`config.mk`:
```
export PLATFORM = asap7
export DESIGN_NAME = reg_scoreboard
export DESIGN_NICKNAME = d
export VERILOG_FILES = /design/src/rtl/reg_scoreboard.sv
export SDC_FILE = /design/constraint.sdc
export NUM_CORES = 1
export LEC_CHECK = 0
export ABC_CLOCK_PERIOD_IN_PS = 720
export BUFFER_PORTS_ARGS = -buffer_cell BUFx3_ASAP7_75t_R
export CAP_MARGIN = 30
export CORE_ASPECT_RATIO = 0.9
export CORE_MARGIN = 1.5
export CORE_UTILIZATION = 60
export CORNER = TC
export DETAILED_ROUTE_END_ITERATION = 10
export GPL_TIMING_DRIVEN = 1
export HOLD_SLACK_MARGIN = 6.0
export PLACE_DENSITY = 0.82
export RECOVER_POWER = 100
export SLEW_MARGIN = 40
export SYNTH_ARGS = -nofsm -noshare
export SYNTH_HDL_FRONTEND = slang
export SYNTH_SLANG_ARGS = --single-unit
```
`constraint.sdc`:
```
# times in ps, capacitances in fF
create_clock -name clk -period 720 [get_ports clk]
set_input_delay 108 -clock clk [delete_from_list [all_inputs] [get_ports clk]]
set_output_delay 108 -clock clk [all_outputs]
set_load 10 [all_outputs]
```
`src/rtl/reg_scoreboard.sv`:
```
// Per-register write-pending scoreboard: counts in-flight writes per destination
// register and stalls ID when a source operand still has a write outstanding.
module reg_scoreboard #(
  parameter int NREG  = 16,
  parameter int CNT_W = 2,
  localparam int IDX_W = $clog2(NREG),
  localparam int INF_W = CNT_W + 4
) (
  input  logic             clk,
  input  logic             rst_n,
  input  logic [IDX_W-1:0] Rn,
  input  logic [IDX_W-1:0] Rdm,
  input  logic             Two_src,
  input  logic             issue_valid,
  input  logic             issue_wb_en,
  input  logic [IDX_W-1:0] issue_dest,
  input  logic             freeze,
  input  logic             wb_valid,
  input  logic [IDX_W-1:0] wb_dest,
  output logic             Hazard,
  output logic             issue_ready,
  output logic [NREG-1:0]  pending,
  output logic [INF_W-1:0] inflight,
  output logic             err_underflow
);

  localparam logic [CNT_W-1:0] CNT_MAX = '1;

  // Handshake: an issue is accepted on a rising edge where issue_valid and
  // issue_ready are both 1; issue_ready never depends on issue_valid.

  logic [CNT_W-1:0] cnt_q [NREG];
  logic [CNT_W-1:0] cnt_d [NREG];
  logic [NREG-1:0]  pending_q, pending_d;
  logic [INF_W-1:0] inflight_q, inflight_d;
  logic             err_q, err_d;

  logic issue_fire;
  logic retire_hit;
  logic same_reg;

  // Hazard looks only at registered counts, so a retire this cycle is not bypassed.
  assign Hazard = (cnt_q[Rn] != '0) || (Two_src && (cnt_q[Rdm] != '0));

  assign issue_ready = !Hazard && !freeze &&
                       !(issue_wb_en && (cnt_q[issue_dest] == CNT_MAX));

  assign issue_fire = issue_valid && issue_ready && issue_wb_en;
  assign retire_hit = wb_valid && (cnt_q[wb_dest] != '0);
  assign same_reg   = issue_fire && wb_valid && (issue_dest == wb_dest);

  always_comb begin
    cnt_d      = cnt_q;
    inflight_d = inflight_q;
    err_d      = err_q;
    pending_d  = '0;
    // An issue and a retire to one register cancel out, including the zero case.
    if (!same_reg) begin
      if (issue_fire) begin
        cnt_d[issue_dest] = cnt_q[issue_dest] + CNT_W'(1);
        inflight_d        = inflight_d + INF_W'(1);
      end
      if (retire_hit) begin
        cnt_d[wb_dest] = cnt_q[wb_dest] - CNT_W'(1);
        inflight_d     = inflight_d - INF_W'(1);
      end else if (wb_valid) begin
        err_d = 1'b1;
      end
    end
    for (int i = 0; i < NREG; i++) begin
      pending_d[i] = (cnt_d[i] != '0);
    end
  end

  always_ff @(posedge clk or negedge rst_n) begin
    if (!rst_n) begin
      cnt_q      <= '{default: '0};
      pending_q  <= '0;
      inflight_q <= '0;
      err_q      <= 1'b0;
    end else begin
      cnt_q      <= cnt_d;
      pending_q  <= pending_d;
      inflight_q <= inflight_d;
      err_q      <= err_d;
    end
  end

  assign pending       = pending_q;
  assign inflight      = inflight_q;
  assign err_underflow = err_q;

endmodule

```
### Yosys cells after proc, flatten, opt, wreduce, memory -nomap -nowiden

Cells that the tools add are included.
Widths: inputs -> output; s select.

* flip-flop bits (word level): 55

* $add $sub $neg: 4
* $lt $le $gt $ge: 6
* equal/unequal tests: 2
* muxes and demuxes: 25
* bitwise operators: 6
* reduce and logical (&&, ||, !) cells: 35

Operator list (count)
* $mux 32: 4
* $bwmux 32: 2
* $reduce_bool 2->1: 19
* $bmux 2 s4: 4
* $ge 5x5->1 const B: 4
* $mux 2: 10
* $not 4->5: 4
* $mux 6: 3
* $demux 2 s4: 2
* $logic_and 1x1->1: 11
* $lt 5x1->1 const B: 2
* $add 6x1->6 const B: 1
* $sub 6x1->6 const B: 1
* $eq 4x4->1: 1
* $logic_not 1->1: 3
* $reduce_and 3->1: 1
* $add 2x1->2 const B: 1
* $eq 2x2->1 const B: 1
* $not 1->1: 2
* $sub 2x1->2 const B: 1
* $logic_or 1x1->1: 1

### Depth between registers and ports, before layout

Gate-level depths: netlist of run 1.

* word-level depth: 19
* depth in mapped cells: 13
* depth with buffers taken out: 10

### Worst setup path after synthesis of run 1

OpenSTA, ideal clock, no wires.

* kind: in2reg
* start: input Rn[1]
* end: register pending_q[11], in the netlist pending[11]
* setup time: 27.7 ps
* arrival: 439.9 ps
* data required time: 692.3 ps
* setup slack: 252.5 ps
* stages on the path: 11
* buffers on the path: 2
* path through: BUFx3 OA211x2 OA211x2 OR4x2 NOR2x2 INVx6 OR3x1 BUFx3 OA211x2 AO221x1 NAND2x1

* cells in the longest elaborated chain, start to end: 17
* elaborated cells on any way between the ends: 19
* those cells by class: mux (8); bitwise (1); reduce/logical (10)

Ends and longest elaborated chain
* from (decl): line 11 `input logic [IDX_W-1:0] Rn,`
* $not 4->5 (not written as such) (*): line 43 `assign Hazard = (cnt_q[Rn] != '0) || (Two_src && (cnt_q[Rdm] != '0));`
* $bmux 2 s4 (*): line 43
* $mux 2 (not written as such) (*) (2 in series): line 43
* $reduce_bool 2->1 (*): line 43
* $logic_or 1x1->1 (*): line 43
* $logic_not 1->1 (*): line 45 `assign issue_ready = !Hazard && !freeze &&`
* $logic_and 1x1->1 (*) (2 in series): line 45
* $logic_and 1x1->1 (*) (2 in series): line 48 `assign issue_fire = issue_valid && issue_ready && issue_wb_en;`
* $mux 32: line 59 `if (issue_fire) begin`
* $mux 32: line 58 `if (!same_reg) begin`
* $bwmux 32: line 64 `cnt_d[wb_dest] = cnt_q[wb_dest] - CNT_W'(1);`
* $mux 32: line 63 `if (retire_hit) begin`
* $mux 32 (*): line 58
* $reduce_bool 2->1 (*): line 71 `pending_d[i] = (cnt_d[i] != '0);`
* via pending_d[11]: line 34 `logic [NREG-1:0] pending_q, pending_d;`
* to (signal assigned): line 83 `pending_q <= pending_d;`
* to (decl): line 34

The timed path passes the listed nets; every way through them passes the cells marked *. The select of a mux whose other input is x is not followed.
A chain may end at the register's enable or synchronous reset.

==> flow_summary.json, run 1 <==
{
  "status": "complete, no violations",
  "cp_max_fo": 21,
  "netlist_area_um2": 79.1,
  "ir_drop_v": 0.00227,
  "synth.avg_cell_area_um2": 0.121,
  "finalHoldViolCount": 0,
  "skew_ps": 6.20,
  "grt_pass1_vias": 5857,
  "cts.reportedPaths.clkPinSlew_ps": 35,
  "synth_top_flop_cell": "DFFASRHQNx1",
  "tritoncts": "built",
  "ios": 48,
  "final_max_slew_viol_count": 0,
  "cap_violations": 0,
  "cts_sinks": 55,
  "cts_resized": 0,
  "fin_crit_ps": 585,
  "p_per_area_nw_per_um2": 6170,
  "die_h_um": 13.9,
  "critPathArrivalTime_ps": 632,
  "hpwl_um": 1570,
  "vias_per_cell": 8.61,
  "grt_first_pass_wirelength_um": 3130,
  "clock_latency_ps": 64,
  "layout.nets": 739,
  "cts_max_level": 2,
  "dieWidth_um": 15.1,
  "worstMarginPinSlew_ps": 239,
  "min_path_type": "register to register",
  "area_growth_syn_to_layout_pct": 5.77,
  "yosysWarnings": 1,
  "p_total_uw": 516,
  "multi_input_area_um2": 50.1,
  "fin_tns_setup_ps": 0,
  "synth-seq-cells": 55,
  "synth_cell_type_count": 46,
  "drt_first_iter_violations": 272,
  "syn-instance-count": 655,
  "diodes": 0,
  "gr-total-overflow": 0,
  "via_count": 6847,
  "place.gp.congestion": 0.671,
  "nFillCells": 754,
  "setup_viol_count_final": 0,
  "core_area_um2": 127,
  "die_area_um2": 210,
  "start_util_pct": 62.4,
  "ys_async_sr_fraction_pct": 100,
  "clk_path_buf_depth": 2,
  "cts_buffers": 5,
  "dr.pass1.iters": 4,
  "leakagePower_uw": 0.0582,
  "rsz0062_at_grt": "false",
  "required_ps": 766,
  "wl_per_cell_um": 2.61,
  "cp-start-kind": "register",
  "yosysSeqAreaShare_pct": 26.4,
  "rows": 39,
  "numPortBuffers": 47,
  "seq_area_um2": 20.8,
  "post-cts-setup-buffer-count": 0,
  "relSlewSlack_pct": 25.2,
  "endpoint_kind": "register",
  "cts.hold.buffers_added": 0,
  "critical_path_class": "register to register",
  "clock-root-buffer": "BUFx4",
  "fmax_ghz": 1.71,
  "final.period_utilization_pct": 81.3,
  "drive_gt1_share_pct": 25.9,
  "track_usage_pct": 11.7,
  "wl_um": 2070,
  "drtAntennaViolNets": 0,
  "remaining_drc_errors": 0,
  "grt_max_degree": 56
}
-- cell usage after synthesis, types with 3 or more instances --
cell type,number,area (um2)
AOI211x1,11,1.92
OA21x2,14,1.43
OAI21x1,7,0.816
OA33x2,4,0.583
NAND3x1,7,1.12
DFFASRHQNx1,55,20.8
BUFx2,23,1.68
AOI22x1,3,0.437
NOR3x1,8,1.28
AO221x1,9,1.31
BUFx3,13,1.14
OR3x1,36,3.15
BUFx4f,6,0.700
AOI221x1,3,0.612
NOR2x1,17,1.49
AOI21x1,15,1.75
AND5x1,8,0.933
NAND2x1,66,5.77
XNOR2x2,10,1.60
OR2x2,7,0.612
AND3x1,43,3.76
AO22x1,6,0.787
AND4x1,24,2.45
OR4x2,3,0.350
INVx1,76,3.32
AO21x2,3,0.306
OA211x2,38,4.43
AO21x1,45,3.94
BUFx6f,5,0.729
OR4x1,23,2.35
AO32x1,6,0.700
AND2x2,40,3.50
-- kinds of logic after synthesis --
| group | share of synthesized area [%] |
|---|---|
| and+or+nand+nor | 35.4 |
| AOI/OAI and AO/OA | 25.7 |
| buffers and inverters | 10.0 |
| DFF | 26.4 |
| xor gates and xnor gates | 2.43 |
| other | 0.0553 |
-- per-layer routing --
layer | vias up | part of all wire (%) | GRT usage, % | wire length, um
M1 | 2420 | - | - | -
M2 | 3678 | 35 | 27.9 | 715
M3 | 694 | 48 | 22.8 | 987
M4 | 53 | 16 | 3.72 | 323
M5 | 2 | 2.1 | 2.37 | 44
M6 | 0 | 0 | 0 | 0
M7 | - | 0 | 0 | 0
-- cells in the final DEF, fill, tap and decap left out, types with 6 or more instances in the layout --
| cell type | netlist | final |
|---|---|---|
| NAND2x1 | 66 | 66 |
| OR3x1 | 36 | 36 |
| OAI21x1 | 7 | 7 |
| OR2x2 | 7 | 7 |
| AND2x2 | 40 | 40 |
| AND3x1 | 43 | 45 |
| AOI21x1 | 15 | 15 |
| BUFx3 | 13 | 20 |
| AO221x1 | 9 | 9 |
| TIEHIx1 | 1 | 55 |
| AOI211x1 | 11 | 11 |
| XNOR2x2 | 10 | 10 |
| NAND3x1 | 7 | 7 |
| DFFASRHQNx1 | 55 | 55 |
| NOR2x1 | 17 | 19 |
| AO22x1 | 6 | 6 |
| AO21x1 | 45 | 46 |
| OR4x1 | 23 | 23 |
| OA21x2 | 14 | 14 |
| AND5x1 | 8 | 8 |
| AO32x1 | 6 | 6 |
| BUFx2 | 23 | 28 |
| AND4x1 | 24 | 24 |
| INVx1 | 76 | 77 |
| NOR3x1 | 8 | 8 |
| OA211x2 | 38 | 38 |
-- power by group --
group	internal (uW)	switching (uW)	total, uW
Sequential	138	42.6	181
Combinational	108	178	286
Clock	18.9	30.7	49.7
Total	265	251	516
-- final timing paths --
kind,startpoint,to,slack (ps),cells past startpoint
min reg2reg,cnt_q[6]$_DFF_PN0_,cnt_q[6]$_DFF_PN0_,61,1
max,cnt_q[1]$_DFF_PN0_,cnt_q[23]$_DFF_PN0_,135,10
min in group asynchronous,rst_n,inflight[1]$_DFFE_PN0N_,90,1
min,cnt_q[6]$_DFF_PN0_,cnt_q[6]$_DFF_PN0_,61,1
max reg2reg,cnt_q[1]$_DFF_PN0_,cnt_q[23]$_DFF_PN0_,135,10
max in group asynchronous,rst_n,cnt_q[4]$_DFF_PN0_,583,1
-- worst max-delay path, stage by stage, from the launching register on --
cell         delay (ps)
DFFASRHQNx1          95
NAND3x1              33
OA211x2              30
OA33x2               25
AND4x1               47
NOR2x1               39
INVx1                68
NOR2x1               96
AO32x1               67
NAND2x1              29
OA21x2               31
-- through the flow --
stage               hold slack, ps  setup WS, ps  util, %  instances  area [um2]
detailed placement            62.5           134     65.8        787        83.4
finish                        60.9           135     66.0        795        83.6
global route                  62.6           127     66.0        795        83.6
CTS                           61.1           205     66.5        795        84.3
floorplan                     59.1           252        -        709        81.4
global placement              61.0           144     65.8        787        83.4
-- flip-flops by register name (all words and copies together), names as in the netlist --
register       flops
pending           16
err_underflow      1
inflight           6
cnt_q             32
-- layout make-up --
type                    count  area share (%)
inverters                  77            4.03
well taps                  78            2.72
flip-flops and latches     55            24.9
clock inverters             2           0.227
clock buffers               6           0.819
repair buffers             48            4.53
multi-input cells         474            59.9
tie cells                  55            2.88
Note: power is estimated with default switching activity, not from simulation.
==> run 2: changes to the inputs <==
--- a/config.mk
+++ b/config.mk
@@ -5,7 +5,7 @@
 export SDC_FILE = /design/constraint.sdc
 export NUM_CORES = 1
 export LEC_CHECK = 0
-export ABC_CLOCK_PERIOD_IN_PS = 720
+export ABC_CLOCK_PERIOD_IN_PS = 567
 export BUFFER_PORTS_ARGS = -buffer_cell BUFx3_ASAP7_75t_R
 export CAP_MARGIN = 30
 export CORE_ASPECT_RATIO = 0.9
==> constraint.sdc (replaced) <==
# times in ps, capacitances in fF
create_clock -name clk -period 567 [get_ports clk]
set_input_delay 85.05 -clock clk [delete_from_list [all_inputs] [get_ports clk]]
set_output_delay 85.05 -clock clk [all_outputs]
set_load 10 [all_outputs]
==> flow_summary.json, run 2 (synthesis results as in run 1) <==
{
  "r2r_slack_ps": 44,
  "drt_first_iter_violations": 201,
  "critPathTopFamily": "simple AND/OR/NAND/NOR gates",
  "grt_pass1_vias": 5952,
  "cts_sinks": 55,
  "clock-root-buffer": "BUFx4",
  "p_per_area_nw_per_um2": 7760,
  "wl_um": 2070,
  "tritoncts": "built",
  "numPortBuffers": 47,
  "finalNonFillerCells": 800,
  "nFillCells": 725,
  "fmax_ghz": 1.91,
  "worst-path-stages": 10,
  "grt_first_pass_wirelength_um": 3140,
  "worstPathCellList": "NAND3x1 -> OA211x2 -> OA33x2 -> AND4x1 -> NOR2x1 -> INVx6 -> NOR2x1 -> AO32x1 -> NAND2x1 -> OA21x2",
  "cp-start-kind": "register",
  "seq_area_um2": 20.8,
  "post-route-util_pct": 66.5,
  "endpoint_kind": "register",
  "setup_viol_count_final": 0,
  "min_path_type": "input pin to async pin",
  "die_h_um": 13.9,
  "wl_per_cell_um": 2.59,
  "drive_gt1_share_pct": 26.9,
  "r2r-end": "cnt_q[23]$_DFF_PN0_",
  "critPathArrivalTime_ps": 570,
  "core_area_um2": 127,
  "cts.reportedPaths.clkPinSlew_ps": 35,
  "dieWidth_um": 15.1,
  "timing.rr.start": "cnt_q[1]$_DFF_PN0_",
  "vias_per_cell": 8.59,
  "place.gp.congestion": 0.707,
  "start_util_pct": 62.4,
  "rr_worst_depth": 10,
  "final_max_slew_viol_count": 0,
  "crit_top_cell": "NOR2x1",
  "leakagePower_uw": 0.0588,
  "gr-total-overflow": 0,
  "clk_path_buf_depth": 2,
  "cts_resized": 0,
  "critical_path_class": "register to register",
  "clock_latency_ps": 65,
  "grt_max_degree": 56,
  "post-cts-setup-buffer-count": 0,
  "worst-path-buf-inv": 1,
  "cts_buffers": 5,
  "hpwl_um": 1570,
  "track_usage_pct": 11.6,
  "cap_violations": 0,
  "top_register": "cnt_q",
  "crit_slowest_cell": "DFFASRHQNx1",
  "rows": 39,
  "cp_slowest_stage_delay_ps": 94,
  "final.period_utilization_pct": 92.3,
  "fin_crit_ps": 523,
  "required_ps": 614,
  "rsz0062_at_grt": "false",
  "dr.pass1.iters": 4,
  "ios": 48,
  "remaining_drc_errors": 0,
  "diodes": 0,
  "crit_end": "cnt_q[23]$_DFF_PN0_",
  "area_growth_syn_to_layout_pct": 6.62,
  "ir_drop_v": 0.00204,
  "drtAntennaViolNets": 0,
  "cp_max_fo": 21,
  "final_common_cell": "INVx1",
  "worstMarginPinSlew_ps": 144,
  "multi_input_area_um2": 50.1,
  "die_area_um2": 210,
  "cts_max_level": 2,
  "dp.cells": 790,
  "crit_start": "cnt_q[1]$_DFF_PN0_",
  "fin_tns_setup_ps": 0,
  "cts.hold.buffers_added": 0,
  "via_count": 6871,
  "most-common-layout-cells": "76 x INVx1, 66 x NAND2x1, 55 x DFFASRHQNx1, 55 x TIEHIx1, 45 x AO21x1",
  "status": "complete, no violations",
  "largest_reg_flops": 32,
  "relSlewSlack_pct": 55.0,
  "skew_ps": 6.21,
  "finalHoldViolCount": 0,
  "layout.nets": 744
}
==> run 2: worst min-delay path by stage <==
stage | end | cells after the start | start | slack (ps)
after global routing | inflight[2]$_DFFE_PN0N_ | 1 | rst_n | 7
after detailed placement | cnt_q[30]$_DFF_PN0_ | 1 | cnt_q[30]$_DFF_PN0_ | 64
after CTS | inflight[2]$_DFFE_PN0N_ | 1 | rst_n | 44
after global placement | cnt_q[30]$_DFF_PN0_ | 1 | cnt_q[30]$_DFF_PN0_ | 61
final | inflight[2]$_DFFE_PN0N_ | 1 | rst_n | 10
after floorplan | cnt_q[22]$_DFF_PN0_ | 1 | cnt_q[22]$_DFF_PN0_ | 59
==> run 2: metal layers <==
metal | vias to the layer above | track usage [%] | routed length [um]
M1 | 2430 | - | -
M2 | 3619 | 26.5 | 676
M3 | 766 | 23.2 | 981
M4 | 52 | 4.56 | 363
M5 | 4 | 2.31 | 52
M6 | 0 | 0 | 0
M7 | - | 0 | 0
==> run 2: cell type report <==
class / count / share of cell area, %
Multi-Input combinational cell: 474 / 59.4
Sequential cell: 55 / 24.7
Timing Repair Buffer: 53 / 4.95
Inverter: 77 / 4.08
Tie cell: 55 / 2.85
Tap cell: 78 / 2.70
Clock inverter: 3 / 0.657
Clock buffer: 5 / 0.605
==> run 2: where the power goes <==
group | switching (uW) | internal, uW
logic | 226 | 138
clock network | 42.2 | 20.0
registers | 52.9 | 175
==> run 2: per-stage QoR <==
stage	power, uW	instance area (um2)	setup WS [ps]	hold slack (ps)
floorplan	539	81.4	122	59.1
global placement	595	83.7	64.9	61.1
detailed placement	599	83.7	53.5	63.9
CTS	659	84.7	89.4	43.8
global route	672	84.3	40.2	7.45
finish	654	84.3	43.6	10.3
==> run 3: changes to the inputs <==
--- a/config.mk
+++ b/config.mk
@@ -10,12 +10,12 @@
 export CAP_MARGIN = 30
 export CORE_ASPECT_RATIO = 0.9
 export CORE_MARGIN = 1.5
-export CORE_UTILIZATION = 60
+export CORE_UTILIZATION = 55
 export CORNER = TC
 export DETAILED_ROUTE_END_ITERATION = 10
 export GPL_TIMING_DRIVEN = 1
 export HOLD_SLACK_MARGIN = 6.0
-export PLACE_DENSITY = 0.82
+export PLACE_DENSITY = 0.76
 export RECOVER_POWER = 100
 export SLEW_MARGIN = 40
 export SYNTH_ARGS = -nofsm -noshare
==> flow_summary.json, run 3 (synthesis results as in run 1) <==
{
  "vias_per_cell": 8.52,
  "clk_path_buf_depth": 2,
  "die_area_um2": 225,
  "ios": 48,
  "critical_path_class": "register to output pin",
  "ir_drop_v": 0.00200,
  "sw_frac_of_total_pct": 49.4,
  "final_common_cell": "INVx1",
  "numPortBuffers": 47,
  "most-common-layout-cells": "76 x INVx1, 66 x NAND2x1, 55 x DFFASRHQNx1, 55 x TIEHIx1, 45 x AO21x1",
  "place_ws_ps": 69.1,
  "grt_pass1_vias": 5835,
  "multi_input_area_um2": 50.2,
  "clock-root-buffer": "BUFx4",
  "wl_um": 2150,
  "remaining_drc_errors": 0,
  "die_h_um": 14.4,
  "fmax_ghz": 1.95,
  "clock_latency_ps": 65,
  "start_util_pct": 56.8,
  "critPathArrivalTime_ps": 427,
  "layout.nets": 743,
  "p_per_area_nw_per_um2": 7810,
  "drt-m2-wl_um": 737,
  "post-cts-setup-buffer-count": 0,
  "wl_per_cell_um": 2.68,
  "status": "complete, no violations",
  "hpwl_um": 1640,
  "skew_ps": 5.35,
  "largest_reg_flops": 32,
  "drt_first_iter_violations": 267,
  "worst_slack_ps": 54.6,
  "p_int_uw": 333,
  "cts_sinks": 55,
  "cts_buffers": 5,
  "cts_resized": 0,
  "cp_max_fo": 15,
  "dr_wl_m3_um": 983,
  "relSlewSlack_pct": 24.1,
  "tritoncts": "built",
  "drive_gt1_share_pct": 26.9,
  "fin_tns_setup_ps": 0,
  "cts_max_level": 2,
  "gr-total-overflow": 0,
  "cts.reportedPaths.clkPinSlew_ps": 35,
  "cp-start-kind": "register",
  "final.period_utilization_pct": 90.4,
  "seq_area_um2": 20.8,
  "grt_max_degree": 56,
  "diodes": 0,
  "rows": 41,
  "min_path_type": "register to register",
  "dieWidth_um": 15.6,
  "final_max_slew_viol_count": 0,
  "finalNonFillerCells": 803,
  "dp.cells": 795,
  "switchingPower_uw": 325,
  "via_count": 6842,
  "grt_first_pass_wirelength_um": 3260,
  "core_area_um2": 139,
  "required_ps": 482,
  "clkPwrFrac_pct": 9.3,
  "power_frac_seq_pct": 35.0,
  "wl_m4_um": 362,
  "leakagePower_uw": 0.0588,
  "nFillCells": 756,
  "drtAntennaViolNets": 0,
  "cts.hold.buffers_added": 0,
  "endpoint_kind": "output pin",
  "cap_violations": 0,
  "place.gp.congestion": 0.668,
  "fin_crit_ps": 512,
  "area_growth_syn_to_layout_pct": 6.45,
  "rsz0062_at_grt": "false",
  "dr.pass1.iters": 6,
  "comb_power_share_pct": 55.7,
  "top_register": "cnt_q",
  "finalHoldViolCount": 0,
  "setup_viol_count_final": 0,
  "track_usage_pct": 11.4,
  "worstMarginPinSlew_ps": 243
}
==> run 3: area by class of cell <==
class | count | share of cell area [%]
clock buffers | 5 | 0.606
flip-flops and latches | 55 | 24.8
well taps | 82 | 2.84
tie cells | 55 | 2.86
inverters | 77 | 4.09
repair buffers | 52 | 4.90
multi-input cells | 474 | 59.6
clock inverters | 3 | 0.346
==> run 3: worst paths after layout <==
check	startpoint	to	slack (ps)	cells past startpoint
max	cnt_q[0]$_DFF_PN0_	Hazard	55	7
min	cnt_q[6]$_DFF_PN0_	cnt_q[6]$_DFF_PN0_	60	1
max reg2reg	cnt_q[0]$_DFF_PN0_	pending[9]$_DFF_PN0_	66	11
min reg2reg	cnt_q[6]$_DFF_PN0_	cnt_q[6]$_DFF_PN0_	60	1
max in group asynchronous	rst_n	cnt_q[9]$_DFF_PN0_	454	1
min in group asynchronous	rst_n	inflight[3]$_DFFE_PN0N_	66	1
==> run 3: power groups by stage <==
stage / registers, uW / clock network, uW / logic, uW
final: 230 / 61.5 / 366
after global routing: 233 / 65.5 / 377
after CTS: 229 / 61.5 / 371
after detailed placement: 233 / 0 / 370
after global placement: 232 / 0 / 367
after floorplan: 213 / 0 / 326
==> run 3: metrics by stage <==
| stage | util [%] | power (uW) | hold slack [ps] | instance area [um2] |
|---|---|---|---|---|
| after floorplan | - | 539 | 59.1 | 81.4 |
| after global placement | 60.2 | 600 | 62.1 | 83.9 |
| after detailed placement | 60.2 | 603 | 62.7 | 83.9 |
| after CTS | 60.8 | 662 | 46.3 | 84.7 |
| after global routing | 60.4 | 676 | 62.8 | 84.2 |
| final | 60.4 | 657 | 60.1 | 84.2 |
==> run 3: critical path, stage by stage (launching register included) <==
cell         delay [ps]
DFFASRHQNx1         100
NAND3x1              31
OA211x2              31
OA33x2               25
AND4x1               48
NOR2x1               48
INVx6                29
BUFx2                45
==> run 3: metal layers <==
layer	up-vias	part of all wire [%]	global-route usage, %
M1	2428	-	-
M2	3595	34	26.6
M3	734	46	21.4
M4	79	17	4.98
M5	6	2.6	2.59
M6	0	0.46	0.352
M7	-	0	0
